The PDK used here is IHP SG13G2 with a modified .lib file: the timing, capacitance and power values were changed, while the .lef, .gds and wire RC files are unchanged. All results below are for the modified .lib, and differ from what the original PDK gives.

### config.mk
export PLATFORM = ihp-sg13g2
export DESIGN_NAME = alu_acc_sequencer
export DESIGN_NICKNAME = d
export VERILOG_FILES = /design/src/rtl/alu_seq_pkg.sv /design/src/rtl/alu_acc_sequencer.sv
export SDC_FILE = /design/constraint.sdc
export NUM_CORES = 1
export LEC_CHECK = 0
export BUFFER_PORTS_ARGS = -buffer_cell sg13g2_buf_2
export CELL_PAD_IN_SITES_DETAIL_PLACEMENT = 0
export CELL_PAD_IN_SITES_GLOBAL_PLACEMENT = 1
export CORE_MARGIN = 25
export CORE_UTILIZATION = 40
export CTS_BUF_LIST = sg13g2_buf_2 sg13g2_buf_4 sg13g2_buf_8
export CTS_CLUSTER_DIAMETER = 200
export CTS_CLUSTER_SIZE = 5
export DETAILED_ROUTE_END_ITERATION = 8
export GPL_TIMING_DRIVEN = 0
export HOLD_SLACK_MARGIN = 0.15
export LIB_FILES = /design/modified/sg13g2_stdcell_typ_1p20V_25C.lib
export PLACE_DENSITY = 0.85
export SETUP_SLACK_MARGIN = 0.05
export SYNTH_ARGS = -nofsm -noshare
export SYNTH_HDL_FRONTEND = slang
export SYNTH_SLANG_ARGS = --single-unit
### constraint.sdc
create_clock -name clk -period 2.95 [get_ports clk]
set_input_delay 0.295 -clock clk [delete_from_list [all_inputs] [get_ports clk]]
set_output_delay 0.295 -clock clk [all_outputs]
set_load 0.01 [all_outputs]
### src/rtl/alu_seq_pkg.sv
// Shared definitions for the ALU accumulator sequencer: FSM state encoding,
// default datapath width and settle-counter width.
package alu_seq_pkg;

    localparam int ALU_SEQ_WIDTH = 5;
    localparam int CNT_W         = 3;

    typedef enum logic [1:0] {
        IDLE   = 2'd0,
        WAIT   = 2'd1,
        RESULT = 2'd2
    } state_t;

endpackage : alu_seq_pkg

### src/rtl/alu_acc_sequencer.sv
// Chains operations through an external combinational ALU, feeding the accumulator back as operand A.
// Optional registered zero flag on the accumulator: define ALU_SEQ_ZERO_FLAG_EN.
module alu_acc_sequencer
    import alu_seq_pkg::*;
#(
    parameter int WIDTH  = ALU_SEQ_WIDTH,
    parameter int SETTLE = 1
) (
    input  logic             clk,
    input  logic             rst,
    input  logic             cmd_valid,
    output logic             cmd_ready,
    input  logic             cmd_load,
    input  logic [1:0]       cmd_sel,
    input  logic [WIDTH-1:0] cmd_data,
    input  logic             cmd_last,
    output logic [WIDTH-1:0] alu_a,
    output logic [WIDTH-1:0] alu_b,
    output logic [1:0]       alu_sel,
    input  logic [WIDTH-1:0] alu_out,
    output logic             res_valid,
    input  logic             res_ready,
    output logic [WIDTH-1:0] res_data,
`ifdef ALU_SEQ_ZERO_FLAG_EN
    output logic             busy,
    output logic             res_zero
`else
    output logic             busy
`endif
);

    localparam logic [CNT_W-1:0] SETTLE_INIT = CNT_W'(SETTLE - 1);

    state_t             state_q, state_d;
    logic [WIDTH-1:0]   acc_q;
    logic [WIDTH-1:0]   b_q;
    logic [1:0]         sel_q;
    logic [CNT_W-1:0]   cnt_q;
    logic               last_q;

    logic               cmd_accept;
    logic               capture;
    logic               acc_wr;
    logic [WIDTH-1:0]   acc_nxt;

    assign cmd_accept = (state_q == IDLE) && cmd_valid;
    assign capture    = (state_q == WAIT) && (cnt_q == '0);

    // NOTE: every signal written in always_comb gets a default first, so no path leaves it unassigned and no latch is inferred.
    always_comb begin
        state_d = state_q;
        acc_wr  = 1'b0;
        acc_nxt = alu_out;
        unique case (state_q)
            IDLE: begin
                if (cmd_valid) begin
                    if (cmd_load) begin
                        acc_wr  = 1'b1;
                        acc_nxt = cmd_data;
                        state_d = cmd_last ? RESULT : IDLE;
                    end else begin
                        state_d = WAIT;
                    end
                end
            end
            WAIT: begin
                if (capture) begin
                    acc_wr  = 1'b1;
                    state_d = last_q ? RESULT : IDLE;
                end
            end
            RESULT: begin
                if (res_ready) state_d = IDLE;
            end
            default: state_d = IDLE;
        endcase
    end

    // NOTE: sequential state uses non-blocking assignments only, so every register samples pre-edge values regardless of statement order.
    always_ff @(posedge clk) begin
        if (rst) begin
            state_q <= IDLE;
            acc_q   <= '0;
            b_q     <= '0;
            sel_q   <= '0;
            cnt_q   <= '0;
            last_q  <= 1'b0;
        end else begin
            state_q <= state_d;
            if (acc_wr) acc_q <= acc_nxt;
            if (cmd_accept && !cmd_load) begin
                b_q    <= cmd_data;
                sel_q  <= cmd_sel;
                cnt_q  <= SETTLE_INIT;
                last_q <= cmd_last;
            end
            if ((state_q == WAIT) && (cnt_q != '0)) cnt_q <= cnt_q - CNT_W'(1);
        end
    end

`ifdef ALU_SEQ_ZERO_FLAG_EN
    // Tracks the value being written so the flag is aligned with acc_q.
    always_ff @(posedge clk) begin
        if (rst)         res_zero <= 1'b1;
        else if (acc_wr) res_zero <= (acc_nxt == '0);
    end
`endif

    assign cmd_ready = (state_q == IDLE);
    assign busy      = (state_q != IDLE);
    assign res_valid = (state_q == RESULT);
    assign res_data  = acc_q;
    assign alu_a     = acc_q;
    assign alu_b     = b_q;
    assign alu_sel   = sel_q;

endmodule : alu_acc_sequencer

### ihp-sg13g2_excerpts/config.mk
# Some lines of ihp-sg13g2/config.mk
# The design's config.mk overrides what is set with ?=.
export DONT_USE_CELLS += \
sg13g2_lgcp_1 \
sg13g2_sighold \
sg13g2_slgcp_1 \
sg13g2_dfrbp_2
export IO_PLACER_V ?= Metal2
export IO_PLACER_H ?= Metal3
export MIN_ROUTING_LAYER    ?= Metal2
export MAX_ROUTING_LAYER    ?= Metal5
### ihp-sg13g2_excerpts/tech.lef
# Some lines of ihp-sg13g2/lef/sg13g2_tech.lef
LAYER Metal1
  TYPE ROUTING ;
  DIRECTION HORIZONTAL ;
  PITCH 0.42 ;
  WIDTH 0.16 ;
END Metal1
LAYER Metal2
  TYPE ROUTING ;
  DIRECTION VERTICAL ;
  PITCH 0.48 ;
  WIDTH 0.20 ;
END Metal2
LAYER Metal3
  TYPE ROUTING ;
  DIRECTION HORIZONTAL ;
  PITCH 0.42 ;
  WIDTH 0.20 ;
END Metal3
LAYER Metal4
  TYPE ROUTING ;
  DIRECTION VERTICAL ;
  PITCH 0.48 ;
  WIDTH 0.20 ;
END Metal4
LAYER Metal5
  TYPE ROUTING ;
  DIRECTION HORIZONTAL ;
  PITCH 0.42 ;
  WIDTH 0.20 ;
END Metal5
# Some lines of ihp-sg13g2/lef/sg13g2_stdcell.lef
SITE CoreSite
  CLASS CORE ;
  SIZE 0.48 BY 3.78 ;
END CoreSite
### ihp-sg13g2_excerpts/setRC.tcl
# Some lines of ihp-sg13g2/setRC.tcl
# kohm/um and pF/um, for estimates until the routed wires are extracted.
set_layer_rc -layer Metal2 -resistance 2.53519E-03 -capacitance 1.69121E-04
set_layer_rc -layer Metal3 -resistance 1.54329E-03 -capacitance 1.82832E-04
set_layer_rc -layer Metal4 -resistance 6.31424E-04 -capacitance 1.66454E-04
set_layer_rc -layer Metal5 -resistance 6.84051E-04 -capacitance 8.57431E-05
set_wire_rc -signal -resistance 2.07259E-03 -capacitance 1.73072E-04
set_wire_rc -clock -resistance 2.48603E-03 -capacitance 1.44812E-04
### ihp-sg13g2_excerpts/modified/cells.lib
/* modified .lib: these are not the original PDK's values */
/* Excerpt of the modified library that the flow read. Cells: for some kinds of gate, the type with
   the most total area after synthesis (run 1). It also covers part of the worst setup path after
   layout (run 1). Delay tables are given for some arcs of that path, cut to the rows and columns
   near its slews and loads. Of an arc's conditions, only those that set its delay on the path are
   kept. The other tables are samples, cut to their first index points. Other cells, attributes and
   tables are omitted. */
/* /design/modified/sg13g2_stdcell_typ_1p20V_25C.lib (modified) */
library (sg13g2_stdcell_typ_1p20V_25C) {
  delay_model : table_lookup;
  capacitive_load_unit (1,pf);
  leakage_power_unit : "1pW";
  time_unit : "1ns";
  voltage_unit : "1V";
  nom_voltage : 1.2;
  power_lut_template (POWER_7x7ds1) {
    variable_1 : input_transition_time;
    variable_2 : total_output_net_capacitance;
  }
  lu_table_template (TIMING_DELAY_7x7ds1) {
    variable_1 : input_net_transition;
    variable_2 : total_output_net_capacitance;
  }
  power_lut_template (passive_POWER_7x1ds1) {
    variable_1 : input_transition_time;
  }
  cell (sg13g2_a21oi_1) {
    area : 9.072;
    cell_leakage_power : 123.635;
    pin (Y) {
      direction : "output";
      function : "!((A1*A2)+B1)";
      timing () {
        related_pin : "B1";
        timing_sense : negative_unate;
        timing_type : combinational;
        when : "(A1 * !A2)";
        cell_fall (TIMING_DELAY_7x7ds1) {
          index_1 ("0.0966, 0.174, 0.3294, 0.6408");
          index_2 ("0.001, 0.0234, 0.039");
          values ( \
            "0.0577035, 0.157885, 0.207349", \
            "0.0728915, 0.203075, 0.261066", \
            "0.0924383, 0.27085, 0.345127", \
            "0.11829, 0.370218, 0.471561" \
          );
        }
      }
      internal_power () {
        related_pin : "B1";
        rise_power (POWER_7x7ds1) {
          index_1 ("0.0186, 0.0966");
          index_2 ("0.001, 0.0234");
          values ( \
            "0.00407884, 0.00489266", \
            "0.00397073, 0.00444002" \
          );
        }
      }
    }
    pin (A1) {
      direction : "input";
      capacitance : 0.00277281;
      rise_capacitance : 0.00274705;
      fall_capacitance : 0.00279857;
    }
    pin (A2) {
      direction : "input";
      capacitance : 0.00280553;
      rise_capacitance : 0.00284815;
      fall_capacitance : 0.00276291;
    }
    pin (B1) {
      direction : "input";
      capacitance : 0.00264803;
      rise_capacitance : 0.0027129;
      fall_capacitance : 0.00258317;
    }
  }
  cell (sg13g2_and3_2) {
    area : 12.7008;
    cell_leakage_power : 264.585;
    pin (X) {
      direction : "output";
      function : "(A*B*C)";
      timing () {
        related_pin : "A";
        timing_sense : positive_unate;
        timing_type : combinational;
        cell_rise (TIMING_DELAY_7x7ds1) {
          index_1 ("0.0186, 0.0966, 0.174");
          index_2 ("0.001, 0.0468, 0.078");
          values ( \
            "0.173691, 0.31099, 0.381939", \
            "0.227363, 0.365696, 0.43613", \
            "0.269931, 0.410686, 0.481329" \
          );
        }
      }
    }
    pin (A) {
      direction : "input";
      capacitance : 0.00206911;
      rise_capacitance : 0.00206609;
      fall_capacitance : 0.00207213;
    }
    pin (B) {
      direction : "input";
      capacitance : 0.00204441;
      rise_capacitance : 0.00208237;
      fall_capacitance : 0.00200644;
    }
    pin (C) {
      direction : "input";
      capacitance : 0.00204755;
      rise_capacitance : 0.00209463;
      fall_capacitance : 0.00200047;
    }
  }
  cell (sg13g2_buf_1) {
    area : 7.2576;
    cell_leakage_power : 122.452;
    pin (X) {
      direction : "output";
      function : "A";
      timing () {
        related_pin : "A";
        timing_sense : positive_unate;
        timing_type : combinational;
        cell_rise (TIMING_DELAY_7x7ds1) {
          index_1 ("0.0186, 0.0966, 0.174, 0.3294");
          index_2 ("0.001, 0.0234, 0.039");
          values ( \
            "0.0839945, 0.194882, 0.268526", \
            "0.140227, 0.252195, 0.325959", \
            "0.175402, 0.288617, 0.36224", \
            "0.224615, 0.34257, 0.416054" \
          );
        }
      }
    }
    pin (A) {
      direction : "input";
      capacitance : 0.00255763;
      rise_capacitance : 0.00259078;
      fall_capacitance : 0.00252448;
    }
  }
  cell (sg13g2_buf_2) {
    area : 9.072;
    pin (X) {
      direction : "output";
      function : "A";
      timing () {
        related_pin : "A";
        timing_sense : positive_unate;
        timing_type : combinational;
        cell_rise (TIMING_DELAY_7x7ds1) {
          index_1 ("0.0186, 0.0966");
          index_2 ("0.001, 0.0468");
          values ( \
            "0.0947554, 0.213281", \
            "0.158029, 0.278382" \
          );
        }
      }
    }
    pin (A) {
      direction : "input";
      capacitance : 0.00295976;
      rise_capacitance : 0.00300919;
      fall_capacitance : 0.00291034;
    }
  }
  cell (sg13g2_dfrbpq_1) {
    area : 48.9888;
    cell_leakage_power : 689.197;
    pin (Q) {
      direction : "output";
      function : "IQ";
      timing () {
        related_pin : "CLK";
        timing_sense : non_unate;
        timing_type : rising_edge;
        cell_rise (TIMING_DELAY_7x7ds1) {
          index_1 ("0.0186, 0.0966");
          index_2 ("0.001, 0.0234, 0.039");
          values ( \
            "0.242284, 0.343412, 0.410552", \
            "0.300519, 0.402538, 0.469858" \
          );
        }
      }
    }
    pin (CLK) {
      direction : "input";
      capacitance : 0.00276968;
      rise_capacitance : 0.00296935;
      fall_capacitance : 0.00253673;
      internal_power () {
        rise_power (passive_POWER_7x1ds1) {
          index_1 ("0.0186, 0.0966, 0.174");
          values ( \
            "0.0202156, 0.0195087, 0.019557" \
          );
        }
      }
    }
    pin (D) {
      direction : "input";
      capacitance : 0.00141962;
      rise_capacitance : 0.00140953;
      fall_capacitance : 0.00142972;
    }
    pin (RESET_B) {
      direction : "input";
      capacitance : 0.00508666;
      rise_capacitance : 0.00509659;
      fall_capacitance : 0.00507838;
    }
    ff (IQ,IQN) {
      clear : "RESET_B'";
      clocked_on : "CLK";
      next_state : "D";
    }
  }
  cell (sg13g2_dlygate4sd3_1) {
    area : 16.3296;
    pin (X) {
      direction : "output";
      function : "A";
      timing () {
        related_pin : "A";
        timing_sense : positive_unate;
        timing_type : combinational;
        cell_rise (TIMING_DELAY_7x7ds1) {
          index_1 ("0.0186, 0.0966");
          index_2 ("0.001, 0.0234");
          values ( \
            "0.583136, 0.714794", \
            "0.651781, 0.783503" \
          );
        }
      }
    }
    pin (A) {
      direction : "input";
      capacitance : 0.00169698;
      rise_capacitance : 0.00167597;
      fall_capacitance : 0.001718;
    }
  }
  cell (sg13g2_inv_1) {
    area : 5.4432;
    cell_leakage_power : 73.0837;
    pin (Y) {
      direction : "output";
      function : "!(A)";
      timing () {
        related_pin : "A";
        timing_sense : negative_unate;
        timing_type : combinational;
        cell_rise (TIMING_DELAY_7x7ds1) {
          index_1 ("0.0186, 0.0966");
          index_2 ("0.001, 0.0234, 0.039");
          values ( \
            "0.0242663, 0.100178, 0.151202", \
            "0.0470034, 0.150307, 0.203364" \
          );
        }
      }
    }
    pin (A) {
      direction : "input";
      capacitance : 0.00324022;
      rise_capacitance : 0.0032987;
      fall_capacitance : 0.00318175;
    }
  }
  cell (sg13g2_nand2_1) {
    area : 7.2576;
    cell_leakage_power : 89.3702;
    pin (Y) {
      direction : "output";
      function : "!(A*B)";
      timing () {
        related_pin : "A";
        timing_sense : negative_unate;
        timing_type : combinational;
        cell_rise (TIMING_DELAY_7x7ds1) {
          index_1 ("0.0186, 0.0966");
          index_2 ("0.001, 0.0234");
          values ( \
            "0.0254442, 0.0972835", \
            "0.0489503, 0.145055" \
          );
        }
      }
      internal_power () {
        related_pin : "B";
        rise_power (POWER_7x7ds1) {
          index_1 ("0.0186, 0.0966");
          index_2 ("0.001, 0.0234");
          values ( \
            "0.00395139, 0.00425025", \
            "0.00364237, 0.0039745" \
          );
        }
      }
    }
    pin (A) {
      direction : "input";
      capacitance : 0.00346312;
      rise_capacitance : 0.00351317;
      fall_capacitance : 0.00341306;
    }
    pin (B) {
      direction : "input";
      capacitance : 0.00357374;
      rise_capacitance : 0.00371524;
      fall_capacitance : 0.00343224;
    }
  }
  cell (sg13g2_nor2b_1) {
    area : 9.072;
    cell_leakage_power : 230.557;
    pin (Y) {
      direction : "output";
      function : "!(A+!B_N)";
      timing () {
        related_pin : "A";
        timing_sense : negative_unate;
        timing_type : combinational;
        cell_rise (TIMING_DELAY_7x7ds1) {
          index_1 ("0.0186, 0.0966, 0.174");
          index_2 ("0.001, 0.0234");
          values ( \
            "0.0600474, 0.28575", \
            "0.099032, 0.345712", \
            "0.120048, 0.402563" \
          );
        }
      }
    }
    pin (A) {
      direction : "input";
      capacitance : 0.00368358;
      rise_capacitance : 0.0037767;
      fall_capacitance : 0.00359047;
    }
    pin (B_N) {
      direction : "input";
      capacitance : 0.00285507;
      rise_capacitance : 0.00289312;
      fall_capacitance : 0.00281703;
    }
  }
  cell (sg13g2_o21ai_1) {
    area : 9.072;
    cell_leakage_power : 214.022;
    pin (Y) {
      direction : "output";
      function : "!((A1+A2)*B1)";
      timing () {
        related_pin : "A1";
        timing_sense : negative_unate;
        timing_type : combinational;
        cell_rise (TIMING_DELAY_7x7ds1) {
          index_1 ("0.0186, 0.0966, 0.174");
          index_2 ("0.001, 0.0234, 0.039");
          values ( \
            "0.122988, 0.411474, 0.609011", \
            "0.175441, 0.471099, 0.669156", \
            "0.209547, 0.522128, 0.72091" \
          );
        }
      }
    }
    pin (A1) {
      direction : "input";
      capacitance : 0.00286582;
      rise_capacitance : 0.00294455;
      fall_capacitance : 0.00278708;
    }
    pin (A2) {
      direction : "input";
      capacitance : 0.00283951;
      rise_capacitance : 0.00299841;
      fall_capacitance : 0.00268061;
    }
    pin (B1) {
      direction : "input";
      capacitance : 0.00272819;
      rise_capacitance : 0.00280468;
      fall_capacitance : 0.00265169;
    }
  }
  cell (sg13g2_or3_1) {
    area : 12.7008;
    cell_leakage_power : 129.238;
    pin (X) {
      direction : "output";
      function : "(A+B+C)";
      timing () {
        related_pin : "A";
        timing_sense : positive_unate;
        timing_type : combinational;
        cell_rise (TIMING_DELAY_7x7ds1) {
          index_1 ("0.0186, 0.0966, 0.174");
          index_2 ("0.001, 0.0234, 0.039");
          values ( \
            "0.065202, 0.133519, 0.177666", \
            "0.106496, 0.175212, 0.219318", \
            "0.134571, 0.20439, 0.248458" \
          );
        }
      }
    }
    pin (A) {
      direction : "input";
      capacitance : 0.00303525;
      rise_capacitance : 0.00304763;
      fall_capacitance : 0.00302288;
    }
    pin (B) {
      direction : "input";
      capacitance : 0.00295733;
      rise_capacitance : 0.00300032;
      fall_capacitance : 0.00291433;
    }
    pin (C) {
      direction : "input";
      capacitance : 0.0028116;
      rise_capacitance : 0.00292429;
      fall_capacitance : 0.00269893;
    }
  }
  cell (sg13g2_tiehi) {
    area : 7.2576;
    cell_leakage_power : 98.1317;
    pin (L_HI) {
      direction : "output";
      function : "1";
    }
  }
}
Results with the modified .lib:
# Use of the excerpt's cells after synthesis (run 1)
# synth_cell_usage
lib_cell,count,total_area_um2
dfrbpq_1,18,881.8
nand2_1,22,159.7
a21oi_1,16,145.2
buf_1,6,43.5
inv_1,8,43.5
or3_1,2,25.4
nor2b_1,2,18.1
o21ai_1,2,18.1
and3_2,1,12.7
buf_2,1,9.1
tiehi,1,7.3
types not in the excerpt (14),23,268.5
all cells,102,1632.9

# Slew, load and delay along the final worst setup path (run 1)
# With extracted wires. A load is pins plus wire; the timer also models wire resistance, so a delay can differ from the table's value at that load.
# layout_path_start
path_kind,input-to-reg
input_arrival_ns,0.2950
# layout_path_arcs
lib_cell,arc,edge_in_out,input_wire_delay_ns,input_transition_ns,load_pF,cell_delay_ns
dlygate4sd3_1,A->X,rise->rise,0.0001,0.0002,0.0087,0.6124
buf_2,A->X,rise->rise,0.0002,0.0928,0.0154,0.1927
buf_1,A->X,rise->rise,0.0003,0.0744,0.0384,0.3064
buf_1,A->X,rise->rise,0.0005,0.2730,0.0113,0.2602
buf_1,A->X,rise->rise,0.0001,0.1021,0.0368,0.3180
a21oi_1,B1->Y,rise->fall,0.0004,0.2629,0.0041,0.1060
# layout_capture
arrival_time_ns,2.0923
required_time_ns,3.1148
slack_ns,1.0224

Results with the modified .lib:
==> results.yml, run 1 <==
synth:
  avgSynthCellArea_um2: 16.0
  synth-simple-area-share_pct: 22.4
  ys_seq_area_share_pct: 54.0
  synth.distinct_cells: 25
  yosys_warnings: 1
  synthesis.area_um2: 1630
  synthCells: 102
  synth_compound_area_share_pct: 15.1
  synth-seq-cells: 18
  synth_xor_area_share_pct: 0
  synthMuxAreaShare_pct: 0
  synth_comb_area_leader: "simple AND/OR/NAND/NOR gates"
route:
  metal4_length_um: 29
  vias: 864
  wl_metal2_mm: 2.38
  vias_per_cell: 5.11
  drt-initial-drc-count: 48
  drt_wl_total_mm: 3.99
  wire_per_inst_um: 23.6
  wl_metal3_mm: 1.57
  drtAntennaViolNets: 0
  first_pass_iters: 4
  drc: 0
floorplan:
  rows: 16
  core_um2: 3830
  dieArea_um2: 13000
  ios: 38
  die_x_um: 114
  start_util_pct: 42.6
  nWellTaps: 0
  fp.dieH_um: 114
clock_network:
  clkTransAtPathRegs_ps: 100
  cts_buffer_depth: 2
  clock-sinks: 18
  cts_resized: 0
  cts_buffers: 5
  htreeDepth: 2
  cts_tree: "built"
  clk_latency_ps: 350
  root_buffer: "buf_2"
timing:
  finalHoldViolCount: 0
  period_share_pct: 65.3
  max_slew_margin_pct: 86.5
  layout_setup_ws_ps: 1020
  setup_viol: 0
  drv_fanout: 0
  hold_ws_ps: 180
  slew_violations: 0
  fin_crit_ps: 1930
  setup_tns_ps: 0
  rsz0062_at_grt: "false"
  worst_pin_slew_ps: 338
  fmax_ghz: 0.519
  clock_skew_ps: 10.1
critical_path:
  cp_common_cell: "buf_1"
  cpPeakStageDelay_ps: 610
  crit_slowest_cell: "dlygate4sd3_1"
  worstPathCellList: "dlygate4sd3_1 > buf_2 > buf_1 > buf_1 > buf_1 > a21oi_1"
  worst-setup-path-type: "in2reg"
  critPathLaunchType: "input port"
  required_ps: 3110
  crit_arrival_ps: 2090
  cp_max_fo: 8
  endpoint_kind: "flip-flop"
power:
  p_per_area_nw_per_um2: 374
  swShare_pct: 11.4
  clkPwrFrac_pct: 15.1
  ir_worst_vdd_mv: 2.09
  leakagePower_nw: 167
  power.internal_w: 0.000732
  switchingPower_w: 0.0000943
  p_comb_share_pct: 9.4
  seq_power_share_pct: 75.6
layout:
  final_nets: 187
  final_area_um2: 2210
  layout-drive-gt1-share_pct: 30.2
  antenna_cells: 0
  area_growth_pct: 35.2
hold_path:
  min_path_type: "in2reg"
placement:
  post-place-ws_ps: 1200
  dpl_cell_area_um2: 2130
  io_buffers: 37
  hpwl_mm: 3.32
  place_congestion: 0.553
global_routing:
  overflow: 0
  grt_pass1_vias: 877
  antenna_found_initial: 0
  grt_pass1_wl_mm: 5.82
  grt_max_degree: 9
  track_usage_pct: 4.37
run_status:
  status: "finished clean"
job:
  drv_cap: 0
[power by group through the flow]
stage,sequential [W],clock (W),combinational (W)
after floorplan,0.000643,0,0.0000358
after detailed placement,0.000642,0,0.0000767
after global placement,0.000642,0,0.0000734
after CTS,0.000624,0.000129,0.0000769
final,0.000625,0.000124,0.0000776
after global routing,0.000625,0.000138,0.0000845
[worst paths after layout]
kind | startpoint | end | slack (ps) | cells after the start
worst max-delay path | rst | alu_sel[1]$_SDFFE_PP0P_ | 1020 | 6
worst min-delay path | cmd_sel[0] | alu_sel[0]$_SDFFE_PP0P_ | 180 | 3
worst max register to register | state_q[1]$_SDFFE_PP0P_ | alu_a[3]$_SDFFE_PP0P_ | 1150 | 7
worst min register to register | alu_b[4]$_SDFFE_PP0P_ | alu_b[4]$_SDFFE_PP0P_ | 490 | 2
[synth_stat cells]
| cell type | n | area, µm² |
|---|---|---|
| a21oi_1 | 16 | 145 |
| a221oi_1 | 5 | 72.6 |
| a22oi_1 | 1 | 10.8 |
| and3_2 | 1 | 12.7 |
| buf_1 | 6 | 43.5 |
| buf_2 | 1 | 9.07 |
| buf_8 | 1 | 23.6 |
| dfrbpq_1 | 18 | 882 |
| inv_1 | 8 | 43.5 |
| inv_4 | 1 | 10.9 |
| nand2_1 | 22 | 160 |
| nand2b_1 | 3 | 27.2 |
| nand3_1 | 3 | 27.2 |
| nand3b_1 | 1 | 12.7 |
| nor2_1 | 1 | 7.26 |
| nor2_2 | 1 | 10.9 |
| nor2b_1 | 2 | 18.1 |
| nor3_1 | 1 | 9.07 |
| nor3_2 | 1 | 16.3 |
| nor4_1 | 1 | 10.9 |
| o21ai_1 | 2 | 18.1 |
| or2_1 | 2 | 18.1 |
| or2_2 | 1 | 10.9 |
| or3_1 | 2 | 25.4 |
| tiehi | 1 | 7.26 |
[logic make-up after synthesis]
group | Yosys count
AO/OA/AOI/OAI | 24
buffers and inverters | 17
flip-flops | 18
other | 1
AND/OR/NAND/NOR | 42
[repair_timing]
item | in CTS | in global routing
hold buffers | 0 | 1
hold endpoints to repair | 0 | 1
setup buffers | 0 | 0
[registers in the layout, summed over array words and instances, names as in the netlist]
name and count:
alu_b 5, alu_a 5, last_q 1, cnt_q 3
state_q 2, alu_sel 2
[routing by layer]
| layer | GRT usage, % | part of all wire, % | vias up |
|---|---|---|---|
| Metal5 | 0 | 0 | - |
| Metal4 | 0 | 0.73 | 0 |
| Metal3 | 6.16 | 39 | 8 |
| Metal2 | 12.0 | 60 | 390 |
| Metal1 | - | - | 466 |
[cell type report]
cell class / instances / area (µm²)
flip-flops and latches: 18 / 882
multi-input cells: 66 / 613
fillers: 239 / 1620
clock buffers: 7 / 63.5
repair buffers: 43 / 388
inverters: 9 / 54.4
tie cells: 18 / 131
plain buffers: 8 / 76.2
[layout by cell type (no fill, tap or decap)]
cell type	instances
nor4_1	1
and3_2	1
inv_4	1
buf_8	1
nor3_1	1
dlygate4sd3_1	1
inv_1	8
buf_2	45
nand2_1	22
tiehi	18
a22oi_1	1
a221oi_1	5
buf_1	11
dfrbpq_1	18
a21oi_1	16
or3_1	2
or2_1	2
or2_2	1
nand2b_1	3
nor2b_1	2
nor2_2	1
o21ai_1	2
nand3_1	3
nor2_1	1
nor3_2	1
nand3b_1	1
[worst max-delay path, delay by kind of cell]
| kind | cells | cell delay [ps] |
|---|---|---|
| AOI/OAI and AO/OA | 1 | 110 |
| buffers and inverters | 5 | 1690 |
[metrics by stage]
stage	power [W]	std cells	utilization, %
2_1_floorplan	0.000679	119	-
3_3_place_gp	0.000715	156	54.6
3_5_place_dp	0.000719	161	55.5
4_1_cts	0.000830	168	57.2
5_1_grt	0.000848	169	57.6
6_report	0.000827	169	57.6
(Power assumes the default switching activity.)
==> run 2: changes to the inputs <==
--- a/config.mk
+++ b/config.mk
@@ -9,7 +9,7 @@
 export CELL_PAD_IN_SITES_DETAIL_PLACEMENT = 0
 export CELL_PAD_IN_SITES_GLOBAL_PLACEMENT = 1
 export CORE_MARGIN = 25
-export CORE_UTILIZATION = 40
+export CORE_UTILIZATION = 35
 export CTS_BUF_LIST = sg13g2_buf_2 sg13g2_buf_4 sg13g2_buf_8
 export CTS_CLUSTER_DIAMETER = 200
 export CTS_CLUSTER_SIZE = 5
@@ -17,7 +17,7 @@
 export GPL_TIMING_DRIVEN = 0
 export HOLD_SLACK_MARGIN = 0.15
 export LIB_FILES = /design/modified/sg13g2_stdcell_typ_1p20V_25C.lib
-export PLACE_DENSITY = 0.85
+export PLACE_DENSITY = 0.79
 export SETUP_SLACK_MARGIN = 0.05
 export SYNTH_ARGS = -nofsm -noshare
 export SYNTH_HDL_FRONTEND = slang
==> constraint.sdc (replaced) <==
create_clock -name clk -period 1.6 [get_ports clk]
set_input_delay 0.16 -clock clk [delete_from_list [all_inputs] [get_ports clk]]
set_output_delay 0.16 -clock clk [all_outputs]
set_load 0.01 [all_outputs]
Results with the modified .lib:
==> run 2 against run 1 <==
Effect of this change:
- die area grew 7.9%
- cell area rose by 18%
- hold slack improved by 94 ps
- global-route usage decreased by 0.074 points
- via count up 11%
==> results.yml, run 2 (synthesis gave the netlist of run 1 again) <==
critical_path:
  crit_arrival_ps: 1660
  reg2reg_depth: 6
  cp_max_fo: 8
  r2r_end: "alu_a[2]$_SDFFE_PP0P_"
  critPathLaunchType: "flip-flop"
  reg2reg_slack_ps: 80
  reg2reg_from: "state_q[1]$_SDFFE_PP0P_"
  worst-setup-path-type: "reg2reg"
  endpoint_kind: "flip-flop"
  required_ps: 1730
floorplan:
  ios: 38
  die_x_um: 118
  start_util_pct: 37.5
  core_um2: 4350
  rows: 17
  dieArea_um2: 14000
  fp.dieH_um: 118
  nWellTaps: 0
clock_network:
  cts_buffers: 5
  root_buffer: "buf_2"
  cts_tree: "built"
  cts_buffer_depth: 2
  clock-sinks: 18
  htreeDepth: 2
  clk_latency_ps: 360
  clkTransAtPathRegs_ps: 100
global_routing:
  metal3_usage_pct: 6.68
  grt_pass1_wl_mm: 6.46
  top_usage_layer: "Metal2"
  track_usage_pct: 4.30
  antenna_found_initial: 0
  grt_max_degree: 9
  grtUsagemetal4_pct: 0
  grtUsagemetal2_pct: 11.0
  grt_pass1_vias: 999
  overflow: 0
route:
  drt_wl_total_mm: 4.26
  drt-initial-drc-count: 42
  vias: 962
  drc: 0
  vias_per_cell: 5.01
  drtAntennaViolNets: 0
  first_pass_iters: 4
  wire_per_inst_um: 22.2
power:
  leakagePower_nw: 196
  ir_worst_vdd_mv: 4.62
  p_per_area_nw_per_um2: 606
job:
  drv_cap: 0
layout:
  area_growth_pct: 59.0
  mostFrequentLayoutCell: "buf_2"
  layout-drive-gt1-share_pct: 33.9
  fillerInstances: 242
  final_nets: 210
  antenna_cells: 0
  fin_cells: 192
  final_cell_mix: "buf_2, nand2_1, tiehi"
timing:
  period_share_pct: 95.1
  fin_crit_ps: 1520
  max_slew_margin_pct: 87.0
  layout_setup_ws_ps: 78.9
  clock_skew_ps: 5.37
  fmax_ghz: 0.657
  finalHoldViolCount: 0
  setup_viol: 0
  worst_pin_slew_ps: 325
  drv_fanout: 0
  slew_violations: 0
  rsz0062_at_grt: "true"
hold_path:
  whs_path_depth: 4
  min_path_type: "in2reg"
  min_delay_worst_endpoint: "cnt_q[0]$_SDFFE_PP0P_"
  hold_start: "cmd_valid"
placement:
  post-place-cells: 161
  post-place-ws_ps: -150
  io_buffers: 37
  hpwl_mm: 3.26
  place_congestion: 0.566
run_status:
  status: "finished clean"
run 2: critical path, cell delays in order, from the launching register on:
cell	delay, ps
dfrbpq_2	360
or2_2	190
inv_4	50
and3_2	280
buf_8	190
a21oi_2	50
a221oi_1	190
run 2: report_power, final:
part | switching (W) | internal [W] | total [W]
clock network | 0.000102 | 0.000125 | 0.000227
registers | 0.00000887 | 0.00114 | 0.00115
logic | 0.0000687 | 0.000123 | 0.000192
total | 0.000179 | 0.00139 | 0.00157
run 2: through the flow:
step           total power [W]  cell area [µm²]  util (%)  setup TNS, ps  hold slack [ps]
2_1_floorplan          0.00125             1760         -              0              239
3_3_place_gp           0.00132             2090      48.1              0              428
3_5_place_dp           0.00133             2130      48.9           -929              395
4_1_cts                0.00157             2500      57.5              0              201
5_1_grt                0.00162             2600      59.7           -146              274
6_report               0.00157             2600      59.7              0              274
run 2: area by class of cell:
type / instances / area [µm²] / share of cell area, %
Sequential cell: 18 / 885 / 34.1
Timing Repair Buffer: 67 / 757 / 29.1
Tie cell: 18 / 131 / 5.03
Buffer: 7 / 52.6 / 2.03
Multi-Input combinational cell: 66 / 653 / 25.2
Clock buffer: 7 / 63.5 / 2.45
Inverter: 9 / 54.4 / 2.10
run 2: per-layer routing:
layer   part of all wire (%)  routed length, µm  vias up
Metal1                     -                  -      517
Metal2                    55               2360      430
Metal3                    43               1820       15
Metal4                   1.8                 78        0
Metal5                     0                  0        -
run 2: worst max path at each step:
stage,startpoint,to,slack (ps),cells past startpoint
6_report,state_q[1]$_SDFFE_PP0P_,alu_a[2]$_SDFFE_PP0P_,80,6
5_1_grt,state_q[1]$_SDFFE_PP0P_,alu_a[1]$_SDFFE_PP0P_,-50,6
4_1_cts,state_q[1]$_SDFFE_PP0P_,alu_a[1]$_SDFFE_PP0P_,50,7
3_5_place_dp,state_q[1]$_SDFFE_PP0P_,alu_a[1]$_SDFFE_PP0P_,-150,7
3_3_place_gp,state_q[1]$_SDFFE_PP0P_,cnt_q[2]$_SDFFE_PP0P_,10,3
2_1_floorplan,state_q[1]$_SDFFE_PP0P_,alu_a[0]$_SDFFE_PP0P_,230,6
run 2: timing repair:
item                                   4_1_cts  5_1_grt
cloned                                       0        0
pin swaps                                    1        9
setup buffers                                6        5
setup endpoints to repair                   14       18
resized for setup                            7       13
endpoints found under the hold margin       13        0
hold buffers                                14        0
==> run 3: changes to the inputs <==
--- a/config.mk
+++ b/config.mk
@@ -18,7 +18,7 @@
 export HOLD_SLACK_MARGIN = 0.15
 export LIB_FILES = /design/modified/sg13g2_stdcell_typ_1p20V_25C.lib
 export PLACE_DENSITY = 0.79
-export SETUP_SLACK_MARGIN = 0.05
+export SETUP_SLACK_MARGIN = 0.15
 export SYNTH_ARGS = -nofsm -noshare
 export SYNTH_HDL_FRONTEND = slang
 export SYNTH_SLANG_ARGS = --single-unit
Results with the modified .lib:
==> run 3 against run 2 <==
Effect of this change:
- maximum frequency is 4.2% lower
- largest cell class is now non-clock buffers
- utilization is 1.7 points higher
- register-to-register slack worse by 70 ps
==> results.yml, run 3 (synthesis gave the netlist of run 1 again) <==
layout:
  mostFrequentLayoutCell: "buf_2"
  final_util_pct: 61.4
  final_cell_mix: "buf_2, nand2_1, tiehi"
  fillerInstances: 235
  multi_input_area_um2: 646
  area_growth_pct: 63.4
  layout-drive-gt1-share_pct: 34.2
  regArea_um2: 885
  final_nets: 214
  antenna_cells: 0
critical_path:
  endpoint_kind: "flip-flop"
  worst-setup-path-type: "reg2reg"
  critPathLaunchType: "flip-flop"
  crit_slowest_cell: "dfrbpq_2"
  cp_max_fo: 8
  crit_arrival_ps: 1750
  cpPeakStageDelay_ps: 350
  cpLargestDelayFamily: "simple AND/OR/NAND/NOR gates"
  required_ps: 1760
  worstPathCellList: "or2_2 > buf_2 > nor3_2 > buf_8 > nand2_1 > a21oi_1"
  crit_buf_inv: 2
timing:
  clock_skew_ps: 8.74
  slew_violations: 0
  rsz0062_at_grt: "true"
  period_share_pct: 99.2
  hold_ws_ps: 267
  setup_tns_ps: 0
  worst_pin_slew_ps: 333
  max_slew_margin_pct: 86.7
  fmax_ghz: 0.630
  drv_fanout: 0
  setup_viol: 0
  finalHoldViolCount: 0
  fin_crit_ps: 1590
floorplan:
  dieArea_um2: 14000
  start_util_pct: 37.5
  ios: 38
  rows: 17
  core_um2: 4350
  die_x_um: 118
  fp.dieH_um: 118
  nWellTaps: 0
global_routing:
  metal3_usage_pct: 6.68
  grt_pass1_vias: 1013
  grtUsagemetal4_pct: 0.200
  grtUsagemetal2_pct: 11.4
  grt_max_degree: 9
  antenna_found_initial: 0
  track_usage_pct: 4.42
  grt_pass1_wl_mm: 6.60
  overflow: 0
  top_usage_layer: "Metal2"
clock_network:
  root_buffer: "buf_2"
  clkTransAtPathRegs_ps: 100
  clk_latency_ps: 360
  clock-sinks: 18
  cts_buffer_depth: 2
  cts_buffers: 5
  htreeDepth: 2
  cts_tree: "built"
placement:
  place_congestion: 0.566
  io_buffers: 37
  hpwl_mm: 3.26
power:
  power.internal_w: 0.00141
  swShare_pct: 11.6
  p_comb_share_pct: 13.2
  clkPwrFrac_pct: 14.4
  switchingPower_w: 0.000185
  seq_power_share_pct: 72.4
  ir_worst_vdd_mv: 3.82
  p_per_area_nw_per_um2: 596
  leakagePower_nw: 190
route:
  vias: 994
  drt-initial-drc-count: 39
  drt_wl_total_mm: 4.44
  wire_per_inst_um: 22.6
  drtAntennaViolNets: 0
  first_pass_iters: 4
  drc: 0
  vias_per_cell: 5.07
run_status:
  status: "finished clean"
job:
  drv_cap: 0
hold_path:
  min_path_type: "in2reg"
[run 3: changes by cell type in the layout (fill, tap and decap cells not counted), sizes merged]
cell / before / now
buf: 67 / 71
[run 3: stage by stage]
| step | cell area [µm²] | cells | total power, W | worst slack [ps] |
|---|---|---|---|---|
| after floorplan | 1760 | 119 | 0.00125 | 227 |
| after global placement | 2090 | 156 | 0.00132 | 9.96 |
| after detailed placement | 2130 | 161 | 0.00133 | -150 |
| after CTS | 2560 | 190 | 0.00158 | 72.4 |
| after global routing | 2670 | 196 | 0.00163 | -85.0 |
| final | 2670 | 196 | 0.00159 | 12.1 |
[run 3: final cells by class]
class                   count  area share [%]
tie cells                  18            4.89
inverters                   9            2.04
plain buffers               8            2.86
repair buffers             70            30.5
clock buffers               7            2.38
flip-flops and latches     18            33.2
multi-input cells          66            24.2
[run 3: final timing paths]
| check | from | to | slack, ps | cells after the start |
|---|---|---|---|---|
| worst max-delay path | state_q[0]$_SDFFE_PP0P_ | alu_b[4]$_SDFFE_PP0P_ | 10 | 6 |
| worst min register to register | alu_sel[0]$_SDFFE_PP0P_ | alu_sel[0]$_SDFFE_PP0P_ | 480 | 2 |
| worst max register to register | state_q[0]$_SDFFE_PP0P_ | alu_b[4]$_SDFFE_PP0P_ | 10 | 6 |
| worst min-delay path | cmd_valid | cnt_q[0]$_SDFFE_PP0P_ | 270 | 4 |
[run 3: routing by layer]
layer / vias to the layer above / wire (µm)
Metal1: 525 / -
Metal2: 449 / 2400
Metal3: 20 / 1870
Metal4: 0 / 166
Metal5: - / 0
[run 3: what timing repair did]
item / in CTS / in global routing
hold buffers: 14 / 0
pin swaps: 6 / 2
setup buffers: 8 / 6
resized for setup: 11 / 12
setup endpoints to repair: 15 / 19
hold endpoints to repair: 13 / 0
[run 3: power by group through the flow]
stage	Sequential, W	Combinational [W]	Clock [W]
final	0.00115	0.000209	0.000229
after global routing	0.00115	0.000225	0.000256
after CTS	0.00115	0.000192	0.000235
after detailed placement	0.00118	0.000141	0
after global placement	0.00118	0.000137	0
after floorplan	0.00119	0.0000660	0
[run 3: tightest hold or removal path, stage by stage]
cell,delay (ps)
buf_2,120
nand3b_1,140
nand3_1,80
a21oi_1,80
